### src/rtl/dpll_ctrl_pkg.sv
// Shared register map, field positions and FSM encoding for the DPLL controller.
package dpll_ctrl_pkg;

   localparam logic [2:0] OFF_CTRL   = 3'd0;
   localparam logic [2:0] OFF_WINDOW = 3'd1;
   localparam logic [2:0] OFF_STATUS = 3'd2;
   localparam logic [2:0] OFF_COUNT  = 3'd3;
   localparam logic [2:0] OFF_CMD    = 3'd4;

   localparam int CTRL_EN_BIT     = 0;
   localparam int CTRL_RESETB_BIT = 1;
   localparam int CTRL_IRQEN_BIT  = 2;
   localparam int CTRL_DIV_LSB    = 4;
   localparam int CTRL_DIV_MSB    = 8;
   // Bit 3 of CTRL is unimplemented and always reads back 0.
   localparam logic [8:0] CTRL_WMASK = 9'h1F7;

   localparam int STAT_BUSY_BIT   = 0;
   localparam int STAT_DONE_BIT   = 1;
   localparam int STAT_LOCKED_BIT = 2;
   localparam int CMD_START_BIT   = 0;

   localparam logic [15:0] WINDOW_DEFAULT = 16'h0010;
   localparam int          PROD_W         = 21;

   typedef enum logic [1:0] {
      ST_IDLE,
      ST_ARM,
      ST_MEASURE,
      ST_DONE
   } state_t;

   function automatic logic [31:0] merge_sel(input logic [31:0] old_v,
                                             input logic [31:0] new_v,
                                             input logic [3:0]  sel);
      logic [31:0] r;
      r = old_v;
      for (int b = 0; b < 4; b++) begin
         if (sel[b]) r[b*8 +: 8] = new_v[b*8 +: 8];
      end
      return r;
   endfunction

endpackage

### src/rtl/dpll_ctrl_sync_edge.sv
// Two-flop synchronizer for a slow asynchronous clock, followed by a rising-edge pulse.
module dpll_ctrl_sync_edge (
   input  logic clk_i,
   input  logic rst_i,
   input  logic async_i,
   output logic rise_o
);

   logic meta_q, sync_q, prev_q;

   always_ff @(posedge clk_i or posedge rst_i) begin
      if (rst_i) begin
         meta_q <= 1'b0;
         sync_q <= 1'b0;
         prev_q <= 1'b0;
      end else begin
         meta_q <= async_i;
         sync_q <= meta_q;
         prev_q <= sync_q;
      end
   end

   assign rise_o = sync_q & ~prev_q;

endmodule

### src/rtl/dpll_ctrl.sv
// Wishbone-controlled DPLL configuration block with a feedback-frequency measurement engine.
module dpll_ctrl
   import dpll_ctrl_pkg::*;
#(
   parameter int CNT_W    = 20,
   parameter int LOCK_TOL = 2
) (
   input  logic        wb_clk_i,
   input  logic        wb_rst_i,
   input  logic        wbs_stb_i,
   input  logic        wbs_cyc_i,
   input  logic        wbs_we_i,
   input  logic [3:0]  wbs_sel_i,
   input  logic [31:0] wbs_adr_i,
   input  logic [31:0] wbs_dat_i,
   output logic        wbs_ack_o,
   output logic [31:0] wbs_dat_o,
   input  logic        osc_i,
   input  logic        fb_i,
   output logic        dpll_resetb_o,
   output logic        dpll_enable_o,
   output logic [4:0]  dpll_div_o,
   output logic        irq_o
);

   localparam int CMP_W = (CNT_W > PROD_W) ? CNT_W : PROD_W;

   state_t            state_q, state_d;
   logic              ack_q, ack_d;
   logic [31:0]       dat_q, dat_d;
   logic [8:0]        ctrl_q, ctrl_d;
   logic [15:0]       window_q, window_d;
   logic              done_q, done_d, locked_q, locked_d;
   logic [CNT_W-1:0]  count_q, count_d, cnt_q, cnt_d;
   logic [15:0]       osc_cnt_q, osc_cnt_d;

   logic              osc_rise, fb_rise;
   logic              access, wr, start, w1c_done, abort;
   logic [2:0]        off;
   logic              busy, cnt_clr, cnt_run, load_result;
   logic [31:0]       ctrl_merge, window_merge, rdata;
   logic [15:0]       win_eff;
   logic              osc_last;
   logic [4:0]        div;
   logic [PROD_W-1:0] prod;
   logic [CMP_W-1:0]  cnt_ext, exp_ext, diff;
   logic              within_tol;
   logic              unused_bits;

   dpll_ctrl_sync_edge u_sync_osc (
      .clk_i  (wb_clk_i),
      .rst_i  (wb_rst_i),
      .async_i(osc_i),
      .rise_o (osc_rise)
   );

   dpll_ctrl_sync_edge u_sync_fb (
      .clk_i  (wb_clk_i),
      .rst_i  (wb_rst_i),
      .async_i(fb_i),
      .rise_o (fb_rise)
   );

   // Valid/ready: a request is stb&cyc; it is accepted on a cycle where ack is low,
   // and answered by a single registered ack pulse carrying the read data.
   assign access   = wbs_stb_i & wbs_cyc_i & ~ack_q;
   assign wr       = access & wbs_we_i;
   assign off      = wbs_adr_i[4:2];
   assign start    = wr && (off == OFF_CMD) && wbs_dat_i[CMD_START_BIT];
   assign w1c_done = wr && (off == OFF_STATUS) && wbs_dat_i[STAT_DONE_BIT];

   assign div   = ctrl_q[CTRL_DIV_MSB:CTRL_DIV_LSB];
   assign abort = ~ctrl_q[CTRL_EN_BIT] | ~ctrl_q[CTRL_RESETB_BIT];

   assign ctrl_merge   = merge_sel({23'd0, ctrl_q}, wbs_dat_i, wbs_sel_i);
   assign window_merge = merge_sel({16'd0, window_q}, wbs_dat_i, wbs_sel_i);

   assign win_eff  = (window_q == 16'd0) ? 16'd1 : window_q;
   assign osc_last = ({1'b0, osc_cnt_q} + 17'd1) == {1'b0, win_eff};

   // Lock check is done wide enough that neither operand can wrap.
   assign prod       = PROD_W'(div) * PROD_W'(win_eff);
   assign cnt_ext    = CMP_W'(cnt_q);
   assign exp_ext    = CMP_W'(prod);
   assign diff       = (cnt_ext >= exp_ext) ? (cnt_ext - exp_ext) : (exp_ext - cnt_ext);
   assign within_tol = diff <= CMP_W'(LOCK_TOL);

   always_ff @(posedge wb_clk_i or posedge wb_rst_i) begin
      if (wb_rst_i) state_q <= ST_IDLE;
      else          state_q <= state_d;
   end

   always_comb begin
      state_d = state_q;
      case (state_q)
         ST_IDLE:    if (start && ctrl_q[CTRL_EN_BIT]) state_d = ST_ARM;
         ST_ARM:     if (abort) state_d = ST_IDLE;
                     else if (osc_rise) state_d = ST_MEASURE;
         ST_MEASURE: if (abort) state_d = ST_IDLE;
                     else if (osc_rise && osc_last) state_d = ST_DONE;
         ST_DONE:    state_d = ST_IDLE;
         default:    state_d = ST_IDLE;
      endcase
   end

   always_comb begin
      busy        = 1'b1;
      cnt_clr     = 1'b0;
      cnt_run     = 1'b0;
      load_result = 1'b0;
      case (state_q)
         ST_IDLE:    busy = 1'b0;
         ST_ARM:     cnt_clr = 1'b1;
         ST_MEASURE: cnt_run = 1'b1;
         ST_DONE:    load_result = 1'b1;
         default:    busy = 1'b0;
      endcase
   end

   always_comb begin
      ctrl_d   = ctrl_q;
      window_d = window_q;
      if (wr && (off == OFF_CTRL))   ctrl_d   = ctrl_merge[8:0] & CTRL_WMASK;
      if (wr && (off == OFF_WINDOW)) window_d = window_merge[15:0];
   end

   // Result load sits after the W1C clear so a finishing measurement wins.
   always_comb begin
      cnt_d     = cnt_q;
      osc_cnt_d = osc_cnt_q;
      count_d   = count_q;
      locked_d  = locked_q;
      done_d    = done_q;
      if (cnt_clr) begin
         cnt_d     = '0;
         osc_cnt_d = '0;
      end else if (cnt_run) begin
         if (fb_rise && !(&cnt_q)) cnt_d = cnt_q + CNT_W'(1);
         if (osc_rise) osc_cnt_d = osc_cnt_q + 16'd1;
      end
      if (w1c_done) done_d = 1'b0;
      if (load_result) begin
         count_d  = cnt_q;
         locked_d = within_tol;
         done_d   = 1'b1;
      end
   end

   always_comb begin
      rdata = '0;
      case (off)
         OFF_CTRL:   rdata = {23'd0, ctrl_q};
         OFF_WINDOW: rdata = {16'd0, window_q};
         OFF_STATUS: begin
            rdata[STAT_BUSY_BIT]   = busy;
            rdata[STAT_DONE_BIT]   = done_q;
            rdata[STAT_LOCKED_BIT] = locked_q;
         end
         OFF_COUNT:  rdata = 32'(count_q);
         default:    rdata = '0;
      endcase
   end

   assign ack_d = access;
   assign dat_d = (access && !wbs_we_i) ? rdata : 32'd0;

   always_ff @(posedge wb_clk_i or posedge wb_rst_i) begin
      if (wb_rst_i) begin
         ack_q     <= 1'b0;
         dat_q     <= '0;
         ctrl_q    <= '0;
         window_q  <= WINDOW_DEFAULT;
         done_q    <= 1'b0;
         locked_q  <= 1'b0;
         count_q   <= '0;
         cnt_q     <= '0;
         osc_cnt_q <= '0;
      end else begin
         ack_q     <= ack_d;
         dat_q     <= dat_d;
         ctrl_q    <= ctrl_d;
         window_q  <= window_d;
         done_q    <= done_d;
         locked_q  <= locked_d;
         count_q   <= count_d;
         cnt_q     <= cnt_d;
         osc_cnt_q <= osc_cnt_d;
      end
   end

   assign wbs_ack_o     = ack_q;
   assign wbs_dat_o     = dat_q;
   assign dpll_enable_o = ctrl_q[CTRL_EN_BIT];
   assign dpll_resetb_o = ctrl_q[CTRL_RESETB_BIT];
   assign dpll_div_o    = div;
   assign irq_o         = done_q & ctrl_q[CTRL_IRQEN_BIT];

   assign unused_bits = ^{wbs_adr_i[31:5], wbs_adr_i[1:0], ctrl_merge[31:9], window_merge[31:16]};

endmodule

### config.mk
export PLATFORM = ihp-sg13g2
export DESIGN_NAME = dpll_ctrl
export DESIGN_NICKNAME = d
export VERILOG_FILES = /design/src/rtl/dpll_ctrl_pkg.sv /design/src/rtl/dpll_ctrl_sync_edge.sv /design/src/rtl/dpll_ctrl.sv
export SDC_FILE = /design/constraint.sdc
export NUM_CORES = 1
export LEC_CHECK = 0
export ABC_AREA = 1
export BUFFER_PORTS_ARGS = -buffer_cell sg13g2_buf_2
export CAP_MARGIN = 10
export CORE_MARGIN = 20
export CORE_UTILIZATION = 61
export DETAILED_ROUTE_END_ITERATION = 10
export GPL_TIMING_DRIVEN = 1
export PLACE_DENSITY_LB_ADDON = 0.25
export SETUP_SLACK_MARGIN = 0.4
export SLEW_MARGIN = 20
export SYNTH_ARGS = -nofsm -noshare
export SYNTH_HDL_FRONTEND = slang
export SYNTH_SLANG_ARGS = --single-unit
### constraint.sdc
create_clock -name wb_clk_i -period 4.5 [get_ports wb_clk_i]
set_clock_uncertainty 0.2 [all_clocks]
set_input_delay 0.225 -clock wb_clk_i [delete_from_list [all_inputs] [get_ports wb_clk_i]]
set_output_delay 0.225 -clock wb_clk_i [all_outputs]
set_load 0.1 [all_outputs]
### ihp-sg13g2_excerpts/config.mk
# Some lines of ihp-sg13g2/config.mk
# A value set with ?= is a default, which the design's own settings replace.
export DONT_USE_CELLS += \
sg13g2_lgcp_1 \
sg13g2_sighold \
sg13g2_slgcp_1 \
sg13g2_dfrbp_2
export IO_PLACER_V ?= Metal2
export IO_PLACER_H ?= Metal3
export CORE_MARGIN ?= 17.5
export PLACE_DENSITY ?= 0.65
export MIN_ROUTING_LAYER    ?= Metal2
export MAX_ROUTING_LAYER    ?= Metal5
### ihp-sg13g2_excerpts/tech.lef
# Some lines of ihp-sg13g2/lef/sg13g2_tech.lef
LAYER Metal2
  TYPE ROUTING ;
  DIRECTION VERTICAL ;
  PITCH 0.48 ;
  WIDTH 0.20 ;
END Metal2
LAYER Metal3
  TYPE ROUTING ;
  DIRECTION HORIZONTAL ;
  PITCH 0.42 ;
  WIDTH 0.20 ;
END Metal3
LAYER Metal4
  TYPE ROUTING ;
  DIRECTION VERTICAL ;
  PITCH 0.48 ;
  WIDTH 0.20 ;
END Metal4
LAYER Metal5
  TYPE ROUTING ;
  DIRECTION HORIZONTAL ;
  PITCH 0.42 ;
  WIDTH 0.20 ;
END Metal5
# Some lines of ihp-sg13g2/lef/sg13g2_stdcell.lef
SITE CoreSite
  CLASS CORE ;
  SIZE 0.48 BY 3.78 ;
END CoreSite
### ihp-sg13g2_excerpts/setRC.tcl
# Some lines of ihp-sg13g2/setRC.tcl
# kohm/um and pF/um, for estimates until the routed wires are extracted.
set_layer_rc -layer Metal2 -resistance 2.53519E-03 -capacitance 1.69121E-04
set_layer_rc -layer Metal3 -resistance 1.54329E-03 -capacitance 1.82832E-04
set_layer_rc -layer Metal4 -resistance 6.31424E-04 -capacitance 1.66454E-04
set_layer_rc -layer Metal5 -resistance 6.84051E-04 -capacitance 8.57431E-05
set_wire_rc -signal -resistance 2.07259E-03 -capacitance 1.73072E-04
set_wire_rc -clock -resistance 2.48603E-03 -capacitance 1.44812E-04
### ihp-sg13g2_excerpts/cells.lib
/* An excerpt, not the whole library; the values are those that the flow read. It holds, for a
   selection of cell families, the type with the most instances after synthesis of run 1. It also
   covers part of the worst setup path after layout of run 1. Some of that path's arcs have their
   delay table, in full. Further tables are examples, with their first few index points only.
   Everything else is left out. */
/* ihp-sg13g2/lib/sg13g2_stdcell_typ_1p20V_25C.lib */
library (sg13g2_stdcell_typ_1p20V_25C) {
  delay_model : table_lookup;
  capacitive_load_unit (1,pf);
  leakage_power_unit : "1pW";
  time_unit : "1ns";
  voltage_unit : "1V";
  nom_temperature : 25;
  nom_voltage : 1.2;
  operating_conditions (sg13g2_stdcell_typ_1p20V_25C) {
    process : 1;
    temperature : 25;
    voltage : 1.2;
  }
  power_lut_template (POWER_7x7ds1) {
    variable_1 : input_transition_time;
    variable_2 : total_output_net_capacitance;
  }
  lu_table_template (TIMING_DELAY_7x7ds1) {
    variable_1 : input_net_transition;
    variable_2 : total_output_net_capacitance;
  }
  power_lut_template (passive_POWER_7x1ds1) {
    variable_1 : input_transition_time;
  }
  cell (sg13g2_buf_1) {
    area : 7.2576;
    pin (X) {
      direction : "output";
      function : "A";
      max_capacitance : 0.3;
      timing () {
        related_pin : "A";
        timing_sense : positive_unate;
        timing_type : combinational;
        cell_fall (TIMING_DELAY_7x7ds1) {
          index_1 ("0.0186, 0.0966, 0.174, 0.3294, 0.6408, 1.263, 2.5074");
          index_2 ("0.001, 0.0234, 0.039, 0.0648, 0.108, 0.18, 0.3");
          values ( \
            "0.0526983, 0.107891, 0.142774, 0.200168, 0.296146, 0.455843, 0.722237", \
            "0.0854813, 0.142136, 0.177085, 0.234525, 0.330515, 0.491617, 0.756459", \
            "0.105421, 0.163464, 0.198522, 0.256115, 0.352066, 0.511884, 0.778005", \
            "0.132725, 0.194589, 0.229552, 0.287209, 0.383192, 0.54323, 0.809102", \
            "0.16867, 0.237272, 0.27227, 0.32979, 0.425438, 0.585066, 0.851331", \
            "0.212305, 0.292907, 0.329177, 0.387075, 0.482603, 0.641712, 0.908017", \
            "0.262584, 0.362418, 0.402889, 0.463657, 0.559591, 0.719389, 0.985341" \
          );
        }
      }
    }
    pin (A) {
      direction : "input";
      capacitance : 0.00226339;
      rise_capacitance : 0.00229273;
      fall_capacitance : 0.00223405;
    }
  }
  cell (sg13g2_dfrbpq_1) {
    area : 48.9888;
    cell_leakage_power : 510.516;
    pin (Q) {
      direction : "output";
      function : "IQ";
      max_capacitance : 0.3;
    }
    pin (CLK) {
      direction : "input";
      capacitance : 0.00276968;
      rise_capacitance : 0.00296935;
      fall_capacitance : 0.00253673;
      internal_power () {
        rise_power (passive_POWER_7x1ds1) {
          index_1 ("0.0186, 0.0966");
          values ( \
            "0.0110468, 0.0106605" \
          );
        }
      }
    }
    pin (D) {
      direction : "input";
      capacitance : 0.00141962;
      rise_capacitance : 0.00140953;
      fall_capacitance : 0.00142972;
    }
    pin (RESET_B) {
      direction : "input";
      capacitance : 0.00508666;
      rise_capacitance : 0.00509659;
      fall_capacitance : 0.00507838;
    }
    ff (IQ,IQN) {
      clear : "RESET_B'";
      clocked_on : "CLK";
      next_state : "D";
    }
  }
  cell (sg13g2_inv_1) {
    area : 5.4432;
    cell_leakage_power : 63.0032;
    pin (Y) {
      direction : "output";
      function : "!(A)";
      max_capacitance : 0.3;
    }
    pin (A) {
      direction : "input";
      capacitance : 0.00286745;
      rise_capacitance : 0.0029192;
      fall_capacitance : 0.00281571;
    }
  }
  cell (sg13g2_nand2_1) {
    area : 7.2576;
    cell_leakage_power : 81.2456;
    pin (Y) {
      direction : "output";
      function : "!(A*B)";
      max_capacitance : 0.3;
      internal_power () {
        related_pin : "B";
        rise_power (POWER_7x7ds1) {
          index_1 ("0.0186, 0.0966");
          index_2 ("0.001, 0.0234");
          values ( \
            "0.00191815, 0.00206323", \
            "0.00176814, 0.00192937" \
          );
        }
      }
    }
    pin (A) {
      direction : "input";
      capacitance : 0.00288593;
      rise_capacitance : 0.00292764;
      fall_capacitance : 0.00284422;
    }
    pin (B) {
      direction : "input";
      capacitance : 0.00297812;
      rise_capacitance : 0.00309603;
      fall_capacitance : 0.0028602;
    }
  }
  cell (sg13g2_nand2b_2) {
    area : 14.5152;
    pin (Y) {
      direction : "output";
      function : "!(!A_N*B)";
      max_capacitance : 0.6;
      timing () {
        related_pin : "A_N";
        timing_sense : positive_unate;
        timing_type : combinational;
        cell_rise (TIMING_DELAY_7x7ds1) {
          index_1 ("0.0186, 0.0966, 0.174, 0.3294, 0.6408, 1.263, 2.5074");
          index_2 ("0.001, 0.0468, 0.078, 0.1296, 0.216, 0.36, 0.6");
          values ( \
            "0.0679004, 0.13623, 0.179769, 0.251552, 0.371601, 0.570745, 0.902864", \
            "0.107314, 0.176272, 0.219833, 0.291523, 0.411156, 0.610886, 0.943022", \
            "0.133942, 0.204032, 0.247426, 0.319054, 0.438709, 0.63826, 0.970171", \
            "0.172589, 0.24539, 0.288625, 0.359612, 0.479198, 0.677945, 1.0105", \
            "0.227716, 0.306691, 0.349367, 0.420226, 0.53914, 0.737793, 1.06937", \
            "0.300297, 0.393859, 0.437776, 0.508459, 0.626295, 0.824276, 1.15468", \
            "0.395982, 0.512954, 0.56183, 0.633135, 0.750151, 0.946037, 1.2761" \
          );
        }
      }
    }
    pin (A_N) {
      direction : "input";
      capacitance : 0.00219968;
      rise_capacitance : 0.00223209;
      fall_capacitance : 0.00216728;
    }
    pin (B) {
      direction : "input";
      capacitance : 0.00561566;
      rise_capacitance : 0.00570838;
      fall_capacitance : 0.00552294;
    }
  }
  cell (sg13g2_nor2_1) {
    area : 7.2576;
    cell_leakage_power : 82.9235;
    pin (Y) {
      direction : "output";
      function : "!(A+B)";
      max_capacitance : 0.3;
    }
    pin (A) {
      direction : "input";
      capacitance : 0.00304068;
      rise_capacitance : 0.00301218;
      fall_capacitance : 0.00306918;
    }
    pin (B) {
      direction : "input";
      capacitance : 0.00291906;
      rise_capacitance : 0.00299277;
      fall_capacitance : 0.00284534;
    }
  }
}
Word-level counts from Yosys, hierarchy flattened
Index checks and enable logic that the tools add are counted.
W data, S select, Z words.

storage, ports and cells
  bits in registers = 123
  bits of input ports = 75
  output and inout port bits = 41
  word-level logic and storage cells = 99

cells by class
  $add $sub $neg = 5
  $mul = 1
  magnitude comparators = 2
  equal/unequal tests = 11
  multiplexer cells = 23
  bitwise operators = 12
  reduce and logical (&&, ||, !) cells = 27

operators by type and width
  kind                     count
  $mux W16                 4
  $mux W20                 3
  $pmux W17 S3             1
  $mux W32                 1
  $ge A20 B21 Y1           1
  $le A21 B2 Y1 const B    1
  $mul A5 B16 Y21          1
  $mux W21                 1
  $sub A20 B21 Y21         1
  $sub A21 B20 Y21         1
  $add A20 B1 Y20 const B  1
  $reduce_and A20 Y1       1
  $add A16 B1 Y17 const B  1
  $eq A17 B16 Y1           1
  $add A16 B1 Y16 const B  1
  $logic_not A16 Y1        1
  $pmux W3 S4              1
  $reduce_and A2 Y1        6
  $logic_and A1 B1 Y1      10
  $mux W2                  5
  $pmux W2 S4              1
  $reduce_bool A2 Y1       4
  $and A1 B1 Y1            6
  $eq A3 B2 Y1 const B     2
  13 further kinds         25

Longest topological paths before layout
Gate-level depths: netlist of run 1.

  depth after elaboration = 8
  depth in mapped cells = 53
  depth with buffers taken out = 48

Hierarchy
From an unflattened synthesis of run 1, not the netlist that was laid out.

second synthesis, totals
  cells, all modules = 1,560
  area, all modules = 18,326.3 um^2

modules (own cells, without submodules)
  module               instances  cells an instance  area an instance (um^2)  sequential area each (um^2)
  dpll_ctrl            1          1,548              17,985.2                 5,143.8
  dpll_ctrl_sync_edge  2          6                  170.6                    147.0

Worst setup path before layout of run 1
Ideal clock, no wire load.

  kind = reg-to-reg
  from = register window_q[14]
  to = register locked_q
  library setup time = 0.117 ns
  data arrival time = 3.290 ns
  data required time = 4.183 ns
  setup slack = 0.893 ns
  stages on the path, launching flop included = 48
  buffers on the path = 5
  clock period less this slack = 3.607 ns
  path through = dfrbpq_1 -> buf_8 -> nor2_2 -> nand2_2 -> nor2_2 -> nand2_2 -> nand2_2 -> buf_8 -> nand2_2 -> nor2_2 -> inv_4 -> nand3_1 -> nand2_2 -> xnor2_1 -> or2_1 -> nor2b_2 -> inv_1 -> nand3_1 -> [12 not listed] -> nor2_2 -> nand2_2 -> a21oi_2 -> nand2_2 -> nand2_2 -> nand2_2 -> nand2_2 -> nand2_2 -> buf_8 -> buf_16 -> o21ai_1 -> nand2_2 -> nand2_1 -> nand2_1 -> xnor2_1 -> nor2_2 -> nand2_2 -> nand2_2

on the way
  longest elaborated chain between the ends = 6
  elaborated cells on any way between the ends = 8
  classes of those cells = add/sub: 2; mul: 1; order compare: 2; mux: 2; reduce/logical: 1

ends and longest elaborated chain
  item                                            line              source
  from (decl)                                     dpll_ctrl.sv:32   logic [15:0] window_q, window_d;
  from (signal assigned)                          dpll_ctrl.sv:182  window_q <= window_d;
  $logic_not A16 Y1                               dpll_ctrl.sv:78   assign win_eff = (window_q == 16'd0) ? 16'd1 : window_q;
  $mux W16 *                                      dpll_ctrl.sv:78
  $mul A5 B16 Y21 *                               dpll_ctrl.sv:82   assign prod = PROD_W'(div) * PROD_W'(win_eff);
  $sub A21 B20 Y21, or another cell as far along  dpll_ctrl.sv:85   assign diff = (cnt_ext >= exp_ext) ? (cnt_ext - exp_ext) : (exp_ext - cnt_ext);
  $mux W21 *                                      dpll_ctrl.sv:85
  $le A21 B2 Y1 *                                 dpll_ctrl.sv:86   assign within_tol = diff <= CMP_W'(LOCK_TOL);
  to (signal assigned)                            dpll_ctrl.sv:184  locked_q <= locked_d;
  to (decl)                                       dpll_ctrl.sv:33   logic done_q, done_d, locked_q, locked_d;

Every way passes the cells marked *; elsewhere a longest branch is shown, timed or not.
A chain may end at the register's enable or synchronous reset.

Final worst setup path of run 1
  from = register ctrl_q[8]
  to = register locked_q

on the way
  longest elaborated chain between the ends = 4
  elaborated cells on any way between the ends = 6
  classes of those cells = add/sub: 2; mul: 1; order compare: 2; mux: 1

ends and longest elaborated chain
  item                                            line              source
  from (decl)                                     dpll_ctrl.sv:31   logic [8:0] ctrl_q, ctrl_d;
  from (signal assigned)                          dpll_ctrl.sv:181  ctrl_q <= ctrl_d;
  $mul A5 B16 Y21 *                               dpll_ctrl.sv:82
  $sub A21 B20 Y21, or another cell as far along  dpll_ctrl.sv:85
  $mux W21 *                                      dpll_ctrl.sv:85
  $le A21 B2 Y1 *                                 dpll_ctrl.sv:86

Marks and branches as above.

Cells and area after synthesis of run 1, for the excerpt's cell types
instances and area
  cell              count  area of all instances (um^2)
  nand2_1           364    2,641.8
  inv_1             223    1,213.8
  nor2_1            146    1,059.6
  dfrbpq_1          111    5,437.8
  buf_1             45     326.6
  nand2b_2          5      72.6
  other types (28)  679    7,545.1
  total             1,573  18,297.2

Slew, load and delay along the final worst setup path of run 1
Loads are pin plus wire capacitance. Wire resistance can move a delay away from a plain table lookup.

launch
  kind = reg-to-reg
  launch clock arrival = 0.2929 ns

arc by arc
  cell             pins      edge in and out  wire delay to the input (ns)  input transition (ns)  load (pF)  cell delay (ns)  arrival at the output (ns)
  dfrbpq_1         CLK -> Q  rise -> rise     0.0000                        0.0304                 0.0406     0.2743           0.5672
  nand2_1          A -> Y    rise -> fall     0.0015                        0.1696                 0.0142     0.1437           0.7124
  xor2_1           B -> X    fall -> fall     0.0001                        0.1155                 0.0087     0.1389           0.8514
  nor2b_1          B_N -> Y  fall -> fall     0.0000                        0.0817                 0.0031     0.0911           0.9425
  a21oi_1          B1 -> Y   fall -> rise     0.0000                        0.0254                 0.0101     0.1012           1.0438
  xor2_1           B -> X    rise -> rise     0.0001                        0.1074                 0.0119     0.1727           1.2166
  xnor2_1          A -> Y    rise -> rise     0.0001                        0.1266                 0.0157     0.1810           1.3977
  xnor2_1          B -> Y    rise -> rise     0.0002                        0.1594                 0.0066     0.1349           1.5328
  xnor2_1          B -> Y    rise -> rise     0.0001                        0.1022                 0.0037     0.1102           1.6431
  inv_1            A -> Y    rise -> fall     0.0000                        0.0729                 0.0068     0.0519           1.6950
  nor2_1           A -> Y    fall -> rise     0.0000                        0.0362                 0.0119     0.1116           1.8067
  nand2b_2         A_N -> Y  rise -> rise     0.0001                        0.1187                 0.0235     0.1488           1.9557
  [18 not listed]  --        --               --                            --                     --         --               --
  nand2_2          A -> Y    rise -> fall     0.0001                        0.0447                 0.0342     0.1122           3.2854
  buf_8            A -> X    fall -> fall     0.0007                        0.1356                 0.0394     0.1265           3.4126
  buf_1            A -> X    fall -> fall     0.0003                        0.0334                 0.0047     0.0681           3.4810
  nand2_1          B -> Y    fall -> rise     0.0000                        0.0248                 0.0035     0.0358           3.5169
  nand2_1          A -> Y    rise -> fall     0.0000                        0.0282                 0.0060     0.0543           3.5712
  xnor2_1          B -> Y    fall -> rise     0.0000                        0.0459                 0.0152     0.1432           3.7145
  nand2_1          B -> Y    rise -> fall     0.0004                        0.1522                 0.0069     0.1010           3.8158
  nor2_2           B -> Y    fall -> rise     0.0001                        0.0638                 0.0044     0.0546           3.8705
  nand3_1          A -> Y    rise -> fall     0.0000                        0.0440                 0.0065     0.0865           3.9570
  nor2_2           A -> Y    fall -> rise     0.0000                        0.0784                 0.0070     0.0767           4.0337
  nand2_2          A -> Y    rise -> fall     0.0001                        0.0539                 0.0229     0.0894           4.1232
  nand2_2          A -> Y    fall -> rise     0.0008                        0.0821                 0.0034     0.0401           4.1641

at the end point
  data arrival time = 4.1642 ns
  data required time = 4.4790 ns
  setup slack = 0.3149 ns

==> run metrics, run 1 <==
Synth top area share 0.297; Final period util 0.930; fmax 239 MHz; detailed placement HPWL 28.2 mm; post-synth cell types 34; Top Family by Delay on Critical Path simple AND/OR/NAND/NOR gates; drt wl/cell ~21 microns; Ant. Diodes 0; critical path type register to register; fill count 1,572; Multi-input gate area 0.0107 sq mm; status complete, but fails checks; H-tree depth 4; Die W 213 microns; clock latency on the worst-skew pair 0.30 ns; max-fanout violation count 1; clk slew on worst S/H paths 0.03 ns; full die area approximately 0.045 sq mm; Max FO, Critical Path 8; total wire length 35.9 mm; Seq/Total Area, Yosys 0.297; most common cell after layout, fill and taps aside nand2_1; Worst Max-Slew Pin Slew roughly 0.38 ns; drt pass-1 iters 5; Port Buffers 56; initial antenna violation count 0; worst hold slack around 0.0074 ns; share of cells above drive strength 1 0.125; final hold vios 0; wl on Metal2 between 15 and 20 mm; TAP cells 0; Max IR drop VDD 7340 uV; crit start category register; Initial Util 0.623; FP Rows 45; Critical Path AT 4.16 ns; maxcap violations 0; cts bufs inserted 17; pre-CTS WS 0.212 ns; clock sinks 111; Syn Inst Count 1,573; core area 0.0294 sq mm; die height 213 microns; Worst slew margin 0.848; most frequent cells in the layout nand2_1 (356), inv_1 (224), nor2_1 (142); # nets final around 1.8k; min Tclk post-route 4.19 ns; CP bufs+invs 5; final setup fails 0; Root Driver buf_8; setup ws final ~0.31 ns; leakage power about 0.67 uW; vias in the first global route around 9.5k; clk buf depth 2; Metal4 wire length 1.59 mm; dominant cells by area after synthesis dfrbpq_1 (30%), nand2_1 (14%), inv_1 (6.6%), xnor2_1 (6.6%), nor2_1 (5.8%); CP Data Required Time 4.48 ns; CP most frequent cell nand2_2; Remaining Overflow, GRT 0; Synth Register Bits 111; CP Capture Type register; DR iter-0 viols 470; Reg area 0.00546 sq mm; global-route wire length before repair 57.1 mm; worst min path class register to register; P&R area growth vs syn 10.1%; TritonCTS clock tree built; CP max stage delay 0.27 ns; largest net degree at the start of global routing 17; fin. max-slew vios 0; power per cell area approximately 170 mW/mm^2; Top-Level Pins 116; length of routed Metal3 wiring 15.7 mm; Vias/cell 5.75; drt drc 0; total number of vias 9,963; routability cong. between 0.5 and 0.6; Synth warnings 1; Synth Area per Inst about 12 sq um; Cell Area, Synth 0.0183 sq mm; cell taking the most area after synthesis dfrbpq_1; failing checks max-fanout violations; Post-DRT Antenna Nets 0; All-Layer GR Usage 0.105; slowest CP cell dfrbpq_1; RSZ-0062 raised after global routing yes
-- what timing repair did --
item / 4_1_cts / 5_1_grt
pin swaps: 17 / 29
gates resized for setup: 17 / 19
hold buffers: 25 / 0
setup buffers: 19 / 28
endpoints found under the setup margin: 1 / 1
endpoints found under the hold margin: 30 / 0
gates cloned: 0 / 0
-- power by group --
group	switching [uW]	internal [uW]
logic	787	425
registers	41.7	1410
clock network	282	533
-- per-layer routing --
metal,part of all wire,global-route usage,up-vias
Metal1,-,-,5266
Metal2,0.52,0.262,4405
Metal3,0.44,0.168,290
Metal4,0.044,0.000689,2
Metal5,0.00058,0,-
-- through the flow --
| step | TNS, ns | power, uW | utilization | cells | cell area (sq um) |
|---|---|---|---|---|---|
| 2_1_floorplan | 0 | 2380 | - | 1584 | 18400 |
| 3_3_place_gp | 0 | 2560 | 0.630 | 1642 | 18500 |
| 3_5_place_dp | 0 | 2590 | 0.630 | 1642 | 18500 |
| 4_1_cts | 0 | 3440 | 0.676 | 1704 | 19900 |
| 5_1_grt | -0.0158 | 3660 | 0.685 | 1732 | 20100 |
| 6_report | 0 | 3480 | 0.685 | 1732 | 20100 |
-- worst register-to-register path, delay by kind of cell, from the launching register on --
kind / cells / stage delay [ns]
AO/OA/AOI/OAI: 2 / 0.18
XOR/XNOR: 6 / 0.88
buffers and inverters: 5 / 0.45
flip-flops: 1 / 0.27
AND/OR/NAND/NOR: 28 / 2.09
-- synth_stat cells, drive strengths merged --
library cell,instances
xnor2,83
xor2,39
o21ai,99
nand2,426
a21oi,78
a22oi,27
nor2,170
nor4,8
a21o,7
nor2b,27
nor3,30
or2,2
and2,9
a221oi,2
nand4,4
nand2b,39
inv,231
buf,73
mux2,6
tielo,1
dfrbpq,111
nand3,97
nand3b,4
-- logic make-up after synthesis --
family | Yosys count | share of synthesized area
AND/OR/NAND/NOR | 816 | 0.366
buffers and inverters | 304 | 0.122
AO/OA/AOI/OAI | 213 | 0.112
XOR/XNOR | 122 | 0.0968
flip-flops | 111 | 0.297
multiplexers | 6 | 0.00595
other | 1 | 0.000397
-- final timing paths --
kind / cells after the start / slack, ns / end / startpoint
worst min-delay path: 0 / 0.007 / u_sync_osc.prev_q / u_sync_osc.sync_q
min in group asynchronous: 2 / 0.04 / window_q[4] / wb_rst_i
worst max-delay path: 41 / 0.31 / locked_q / ctrl_q[8]
worst max register to register: 41 / 0.31 / locked_q / ctrl_q[8]
worst min register to register: 0 / 0.007 / u_sync_osc.prev_q / u_sync_osc.sync_q
max in group asynchronous: 6 / 3.06 / wbs_dat_o[18] / wb_rst_i
-- flip-flops by register name, summed over array words and instances (netlist names), 2 cells and up --
name       cells
cnt_q         20
count_q       20
wbs_dat_o     20
osc_cnt_q     16
window_q      16
ctrl_q         8
state_q        2
-- layout make-up --
cell class / instances / area share
multi-input cells: 1157 / 0.530
flip-flops and latches: 111 / 0.271
repair buffers: 203 / 0.0939
inverters: 231 / 0.0633
clock buffers: 17 / 0.0372
tie cells: 12 / 0.00432
clock inverters: 1 / 0.000270
(Power assumes the default switching activity.)
==> run 2: changes to the inputs <==
--- a/config.mk
+++ b/config.mk
@@ -13,7 +13,6 @@
 export DETAILED_ROUTE_END_ITERATION = 10
 export GPL_TIMING_DRIVEN = 1
 export PLACE_DENSITY_LB_ADDON = 0.25
-export SETUP_SLACK_MARGIN = 0.4
 export SLEW_MARGIN = 20
 export SYNTH_ARGS = -nofsm -noshare
 export SYNTH_HDL_FRONTEND = slang
==> run 2 against run 1 <==
The run still ends with max-fanout violations unresolved. Largest cell class unchanged. Combinational power about the same. Global-route usage decreased by 0.097 points. Cell count decreased by 1.2%. First-iteration DRC count decreased by 1.9%. Die area unchanged.
==> run metrics, run 2 (synthesis gave the netlist of run 1 again) <==
# nets final 1,788 (-1.1%); initial antenna violation count 0 (unchanged); die height 213 microns (unchanged); r2r setup slk 0.33 ns (+0.02 ns); CP Capture Type register; detailed placement HPWL 28.2 mm (unchanged); largest net degree at the start of global routing 17 (unchanged); most frequent cells in the layout nand2_1 (359), inv_1 (223), nor2_1 (145); post-route cell area 0.0199 sq mm (-0.99%); final hold vios 0 (unchanged); failing checks max-fanout violations; drt pass-1 iters 5 (unchanged); global-route wire length before repair 56.6 mm (-0.96%); leakage power 0.682 uW (+1.6%); TAP cells 0 (unchanged); vias in the first global route 9,409 (-0.76%); drt wl/cell 20.8 microns (+0.10%); Worst slew margin 0.857 (+0.00845); total wire length 35.5 mm (-1.1%); worst r2r src ctrl_q[7]; Critical Path AT 4.15 ns (about the same); cts bufs inserted 17 (unchanged); post-layout util 0.679 (-0.00679); crit start category register; slowest CP cell dfrbpq_2; total number of vias 9,868 (-0.95%); drt drc 0 (unchanged); Hold Path Origin u_sync_osc.sync_q; Top-Level Pins 116 (unchanged); dpl cell area 0.0185 sq mm (unchanged); core area 0.0294 sq mm (unchanged); H-tree depth 4 (unchanged); P&R area growth vs syn 9.00%; Root Driver buf_8; most common cell after layout, fill and taps aside nand2_1; clk slew on worst S/H paths 0.03 ns (about the same); share of cells above drive strength 1 0.119 (-0.00671); clock sinks 111 (unchanged); CP Data Required Time 4.48 ns (about the same); Post-DRT Antenna Nets 0 (unchanged); Vias/cell 5.76 (+0.20%); clk buf depth 2 (unchanged); maxcap violations 0 (unchanged); critical path type register to register; Hold Crit Depth 0 (unchanged); All-Layer GR Usage 0.104 (-0.000968); TritonCTS clock tree built; Port Buffers 56 (unchanged); Die W 213 microns (unchanged); power per cell area 173 mW/mm^2 (+0.39%); clock latency on the worst-skew pair 0.30 ns (about the same); status complete, but fails checks; Max FO, Critical Path 8 (unchanged); routability cong. 0.517 (unchanged); final setup fails 0 (unchanged); DR iter-0 viols 461 (-1.9%); fmax 240 MHz (+0.40%); Initial Util 0.623 (unchanged); full die area 0.0455 sq mm (unchanged); Ant. Diodes 0 (unchanged); FP Rows 45 (unchanged); Worst Max-Slew Pin Slew 0.359 ns (-0.0212 ns); Critical R2R Capture locked_q; CP most frequent cell nand2_2; R2R cell count 42 (+2.4%); Remaining Overflow, GRT 0 (unchanged); Final period util 0.926 (-0.00372); Worst Hold End u_sync_osc.prev_q; fin. max-slew vios 0 (unchanged); max-fanout violation count 1 (unchanged); Max IR drop VDD 6730 uV (-8.4%); worst hold slack 0.00732 ns (-0.0000787 ns); min Tclk post-route 4.17 ns (-0.0167 ns); CP max stage delay 0.23 ns (-0.04 ns); worst min path class register to register
==> run 2: stage by stage <==
step	worst slack (ns)	instances	total power, uW	TNS, ns
floorplan	0.893	1584	2380	0
global placement	0.302	1642	2560	0
detailed placement	0.212	1642	2590	0
CTS	0.175	1685	3420	0
global route	-0.0472	1712	3630	-0.0472
finish	0.332	1712	3450	0
==> run 2: metal layers <==
| layer | vias to the layer above | wire [microns] | track usage | share of wire |
|---|---|---|---|---|
| Metal5 | - | 29 | 0 | 0.00082 |
| Metal4 | 5 | 1790 | 0.000689 | 0.050 |
| Metal3 | 281 | 15600 | 0.168 | 0.44 |
| Metal2 | 4347 | 18100 | 0.258 | 0.51 |
| Metal1 | 5235 | - | - | - |
==> run 2: repair_timing <==
action,4_1_cts,5_1_grt
hold endpoints to repair,30,0
hold buffers,25,0
gates resized for setup,0,19
setup endpoints to repair,0,1
setup buffers,0,28
==> run 2: how the worst max path moves through the flow <==
| stage | startpoint | endpoint | slack (ns) | cells past startpoint |
|---|---|---|---|---|
| 6_report | ctrl_q[7] | locked_q | 0.33 | 42 |
| 5_1_grt | window_q[10] | locked_q | -0.05 | 42 |
| 3_3_place_gp | window_q[7] | locked_q | 0.30 | 46 |
| 4_1_cts | window_q[7] | locked_q | 0.17 | 45 |
| 3_5_place_dp | window_q[7] | locked_q | 0.21 | 47 |
| 2_1_floorplan | window_q[14] | locked_q | 0.89 | 47 |
==> run 2: worst max-delay path: cells and delay by family, from the launching register on <==
kind                      cells  cell delay (ns)
AOI/OAI and AO/OA             2             0.30
xor gates and xnor gates      1             0.14
buffers and inverters         6             0.64
DFF                           1             0.23
and+or+nand+nor              33             2.53
==> run 2: area by class of cell <==
| type | instances | area (sq um) |
|---|---|---|
| clock buffers | 17 | 749 |
| clock inverters | 1 | 5.44 |
| fillers | 1575 | 9450 |
| inverters | 231 | 1280 |
| multi-input cells | 1157 | 10700 |
| flip-flops and latches | 111 | 5450 |
| tie cells | 12 | 87.1 |
| repair buffers | 183 | 1730 |
==> run 2: power by group <==
part | switching [uW] | total (uW) | internal [uW]
Combinational | 776 | 1190 | 417
Sequential | 41.9 | 1450 | 1410
Clock | 281 | 814 | 533
==> run 3: changes to the inputs <==
--- a/config.mk
+++ b/config.mk
@@ -13,6 +13,7 @@
 export DETAILED_ROUTE_END_ITERATION = 10
 export GPL_TIMING_DRIVEN = 1
 export PLACE_DENSITY_LB_ADDON = 0.25
+export RECOVER_POWER = 100
 export SLEW_MARGIN = 20
 export SYNTH_ARGS = -nofsm -noshare
 export SYNTH_HDL_FRONTEND = slang
==> run 3 against run 2 <==
The flow still finishes with violations (max-fanout violations). Wire length about the same. Largest power group unchanged. Global-route usage stayed put. Setup slack worse by 0.0073 ns. Sequential power barely moved. Clock-buffer cell count did not move. Cell count is the same. Register-to-register slack hardly changed. Largest cell class unchanged. First-iteration DRC count is 3.3% higher. Worst hold slack about the same. Design area decreased by 0.26%. Via count down 0.32%. Flip-flop and latch count stayed put.
==> run metrics, run 3 (synthesis gave the netlist of run 1 again) <==
R2R cell count 44 (+4.8%); power per cell area 174 mW/mm^2 (+0.24%); Flop pwr share 0.419 (about the same); global-route wire length before repair 56.6 mm (unchanged); clock latency on the worst-skew pair 0.30 ns (about the same); Initial Util 0.623 (unchanged); DR iter-0 viols 476 (+3.3%); core area 0.0294 sq mm (unchanged); Worst Max-Slew Pin Slew 0.434 ns (+0.0750 ns); Top Family by Delay on Critical Path simple AND/OR/NAND/NOR gates; P&R area growth vs syn 8.72%; largest net degree at the start of global routing 17 (unchanged); Die W 213 microns (unchanged); Max FO, Critical Path 8 (unchanged); drt drc 0 (unchanged); H-tree depth 4 (unchanged); critical path type register to register; crit start category register; clock sinks 111 (unchanged); length of routed Metal3 wiring 15.6 mm (about the same); Port Buffers 56 (unchanged); wl on Metal2 18.4 mm (+1.4%); total number of vias 9,836 (-0.32%); Max IR drop VDD 6710 uV (-0.29%); fin. max-slew vios 0 (unchanged); CP most frequent cell nand2_2; Worst slew margin 0.827 (-0.0299); failing checks max-fanout violations; clock share of power 0.236 (about the same); Final period util 0.928 (+0.00163); Ant. Diodes 0 (unchanged); clk slew on worst S/H paths 0.03 ns (about the same); share of cells above drive strength 1 0.102 (-0.0169); final hold vios 0 (unchanged); Hold Crit Depth 0 (unchanged); post-route cell area 0.0199 sq mm (-0.26%); Root Driver buf_8; CP Depth 44 (+4.8%); most common cell after layout, fill and taps aside nand2_1; full die area 0.0455 sq mm (unchanged); maxcap violations 0 (unchanged); min Tclk post-route 4.18 ns (+0.00731 ns); total wire length 35.5 mm (about the same); Vias/cell 5.75 (-0.32%); detailed placement HPWL 28.2 mm (unchanged); final setup fails 0 (unchanged); max-fanout violation count 1 (unchanged); switching part of the total 0.318 (+0.000460); Remaining Overflow, GRT 0 (unchanged); CP max stage delay 0.25 ns (+0.02 ns); Int Pwr 2350 uW (about the same); worst hold slack 0.00746 ns (+0.000141 ns); cts bufs inserted 17 (unchanged); TAP cells 0 (unchanged); Post-DRT Antenna Nets 0 (unchanged); CP bufs+invs 6 (unchanged); initial antenna violation count 0 (unchanged); routability cong. 0.517 (unchanged); most frequent cells in the layout nand2_1 (359), inv_1 (223), nor2_1 (145); status complete, but fails checks; die height 213 microns (unchanged); Top-Level Pins 116 (unchanged); vias in the first global route 9,409 (unchanged); setup TNS 0 ns (unchanged); worst min path class register to register; slowest CP cell dfrbpq_1; leakage power 0.680 uW (-0.19%); FP Rows 45 (unchanged); Metal4 wire length 1.51 mm (-16%); Critical Path AT 4.16 ns (about the same); drt wl/cell 20.7 microns (about the same); CP Data Required Time 4.48 ns (about the same); drt pass-1 iters 5 (unchanged); CP Capture Type register; dpl cell area 0.0185 sq mm (unchanged); All-Layer GR Usage 0.104 (unchanged); # nets final 1,788 (unchanged); NetSw 1100 uW (+0.12%); fmax 239 MHz (-0.18%); clk buf depth 2 (unchanged); TritonCTS clock tree built; Gate power share 0.345 (about the same)
## run 3: layout make-up
type	instances	area (sq um)
Fill cell	1590	9500
Clock inverter	1	5.44
Timing Repair Buffer	183	1670
Tie cell	12	87.1
Sequential cell	111	5450
Clock buffer	17	749
Inverter	231	1280
Multi-Input combinational cell	1157	10700
## run 3: worst paths after layout
kind                                        start                end  slack (ns)
max in group asynchronous                wb_rst_i      wbs_dat_o[12]        3.07
min in group asynchronous                wb_rst_i        window_q[4]        0.04
worst max register to register        window_q[3]           locked_q        0.32
worst min-delay path            u_sync_osc.sync_q  u_sync_osc.prev_q       0.007
worst min register to register  u_sync_osc.sync_q  u_sync_osc.prev_q       0.007
worst max-delay path                  window_q[3]           locked_q        0.32
## run 3: per-layer routing
layer	global-route usage	share of wire
Metal5	0	0.00076
Metal4	0.000689	0.042
Metal3	0.168	0.44
Metal2	0.258	0.52
## run 3: what timing repair did
| action | CTS | global route |
|---|---|---|
| hold buffers | 25 | 0 |
| setup endpoints to repair | 0 | 1 |
| setup buffers | 0 | 28 |
| resized for setup | 0 | 19 |
| endpoints found under the hold margin | 30 | 0 |
## run 3: power groups by stage
stage,Clock [uW],Sequential [uW],Combinational [uW]
global placement,0,1460,1110
CTS,824,1440,1150
floorplan,0,1450,933
global route,858,1450,1320
finish,814,1450,1190
detailed placement,0,1460,1130
## run 3: per-stage QoR
| stage | setup WS, ns | total power (uW) | cells | util |
|---|---|---|---|---|
| after floorplan | 0.893 | 2380 | 1584 | - |
| after global placement | 0.302 | 2560 | 1642 | 0.630 |
| after detailed placement | 0.212 | 2590 | 1642 | 0.630 |
| after CTS | 0.175 | 3420 | 1685 | 0.670 |
| after global routing | -0.0472 | 3630 | 1712 | 0.677 |
| final | 0.324 | 3450 | 1712 | 0.677 |
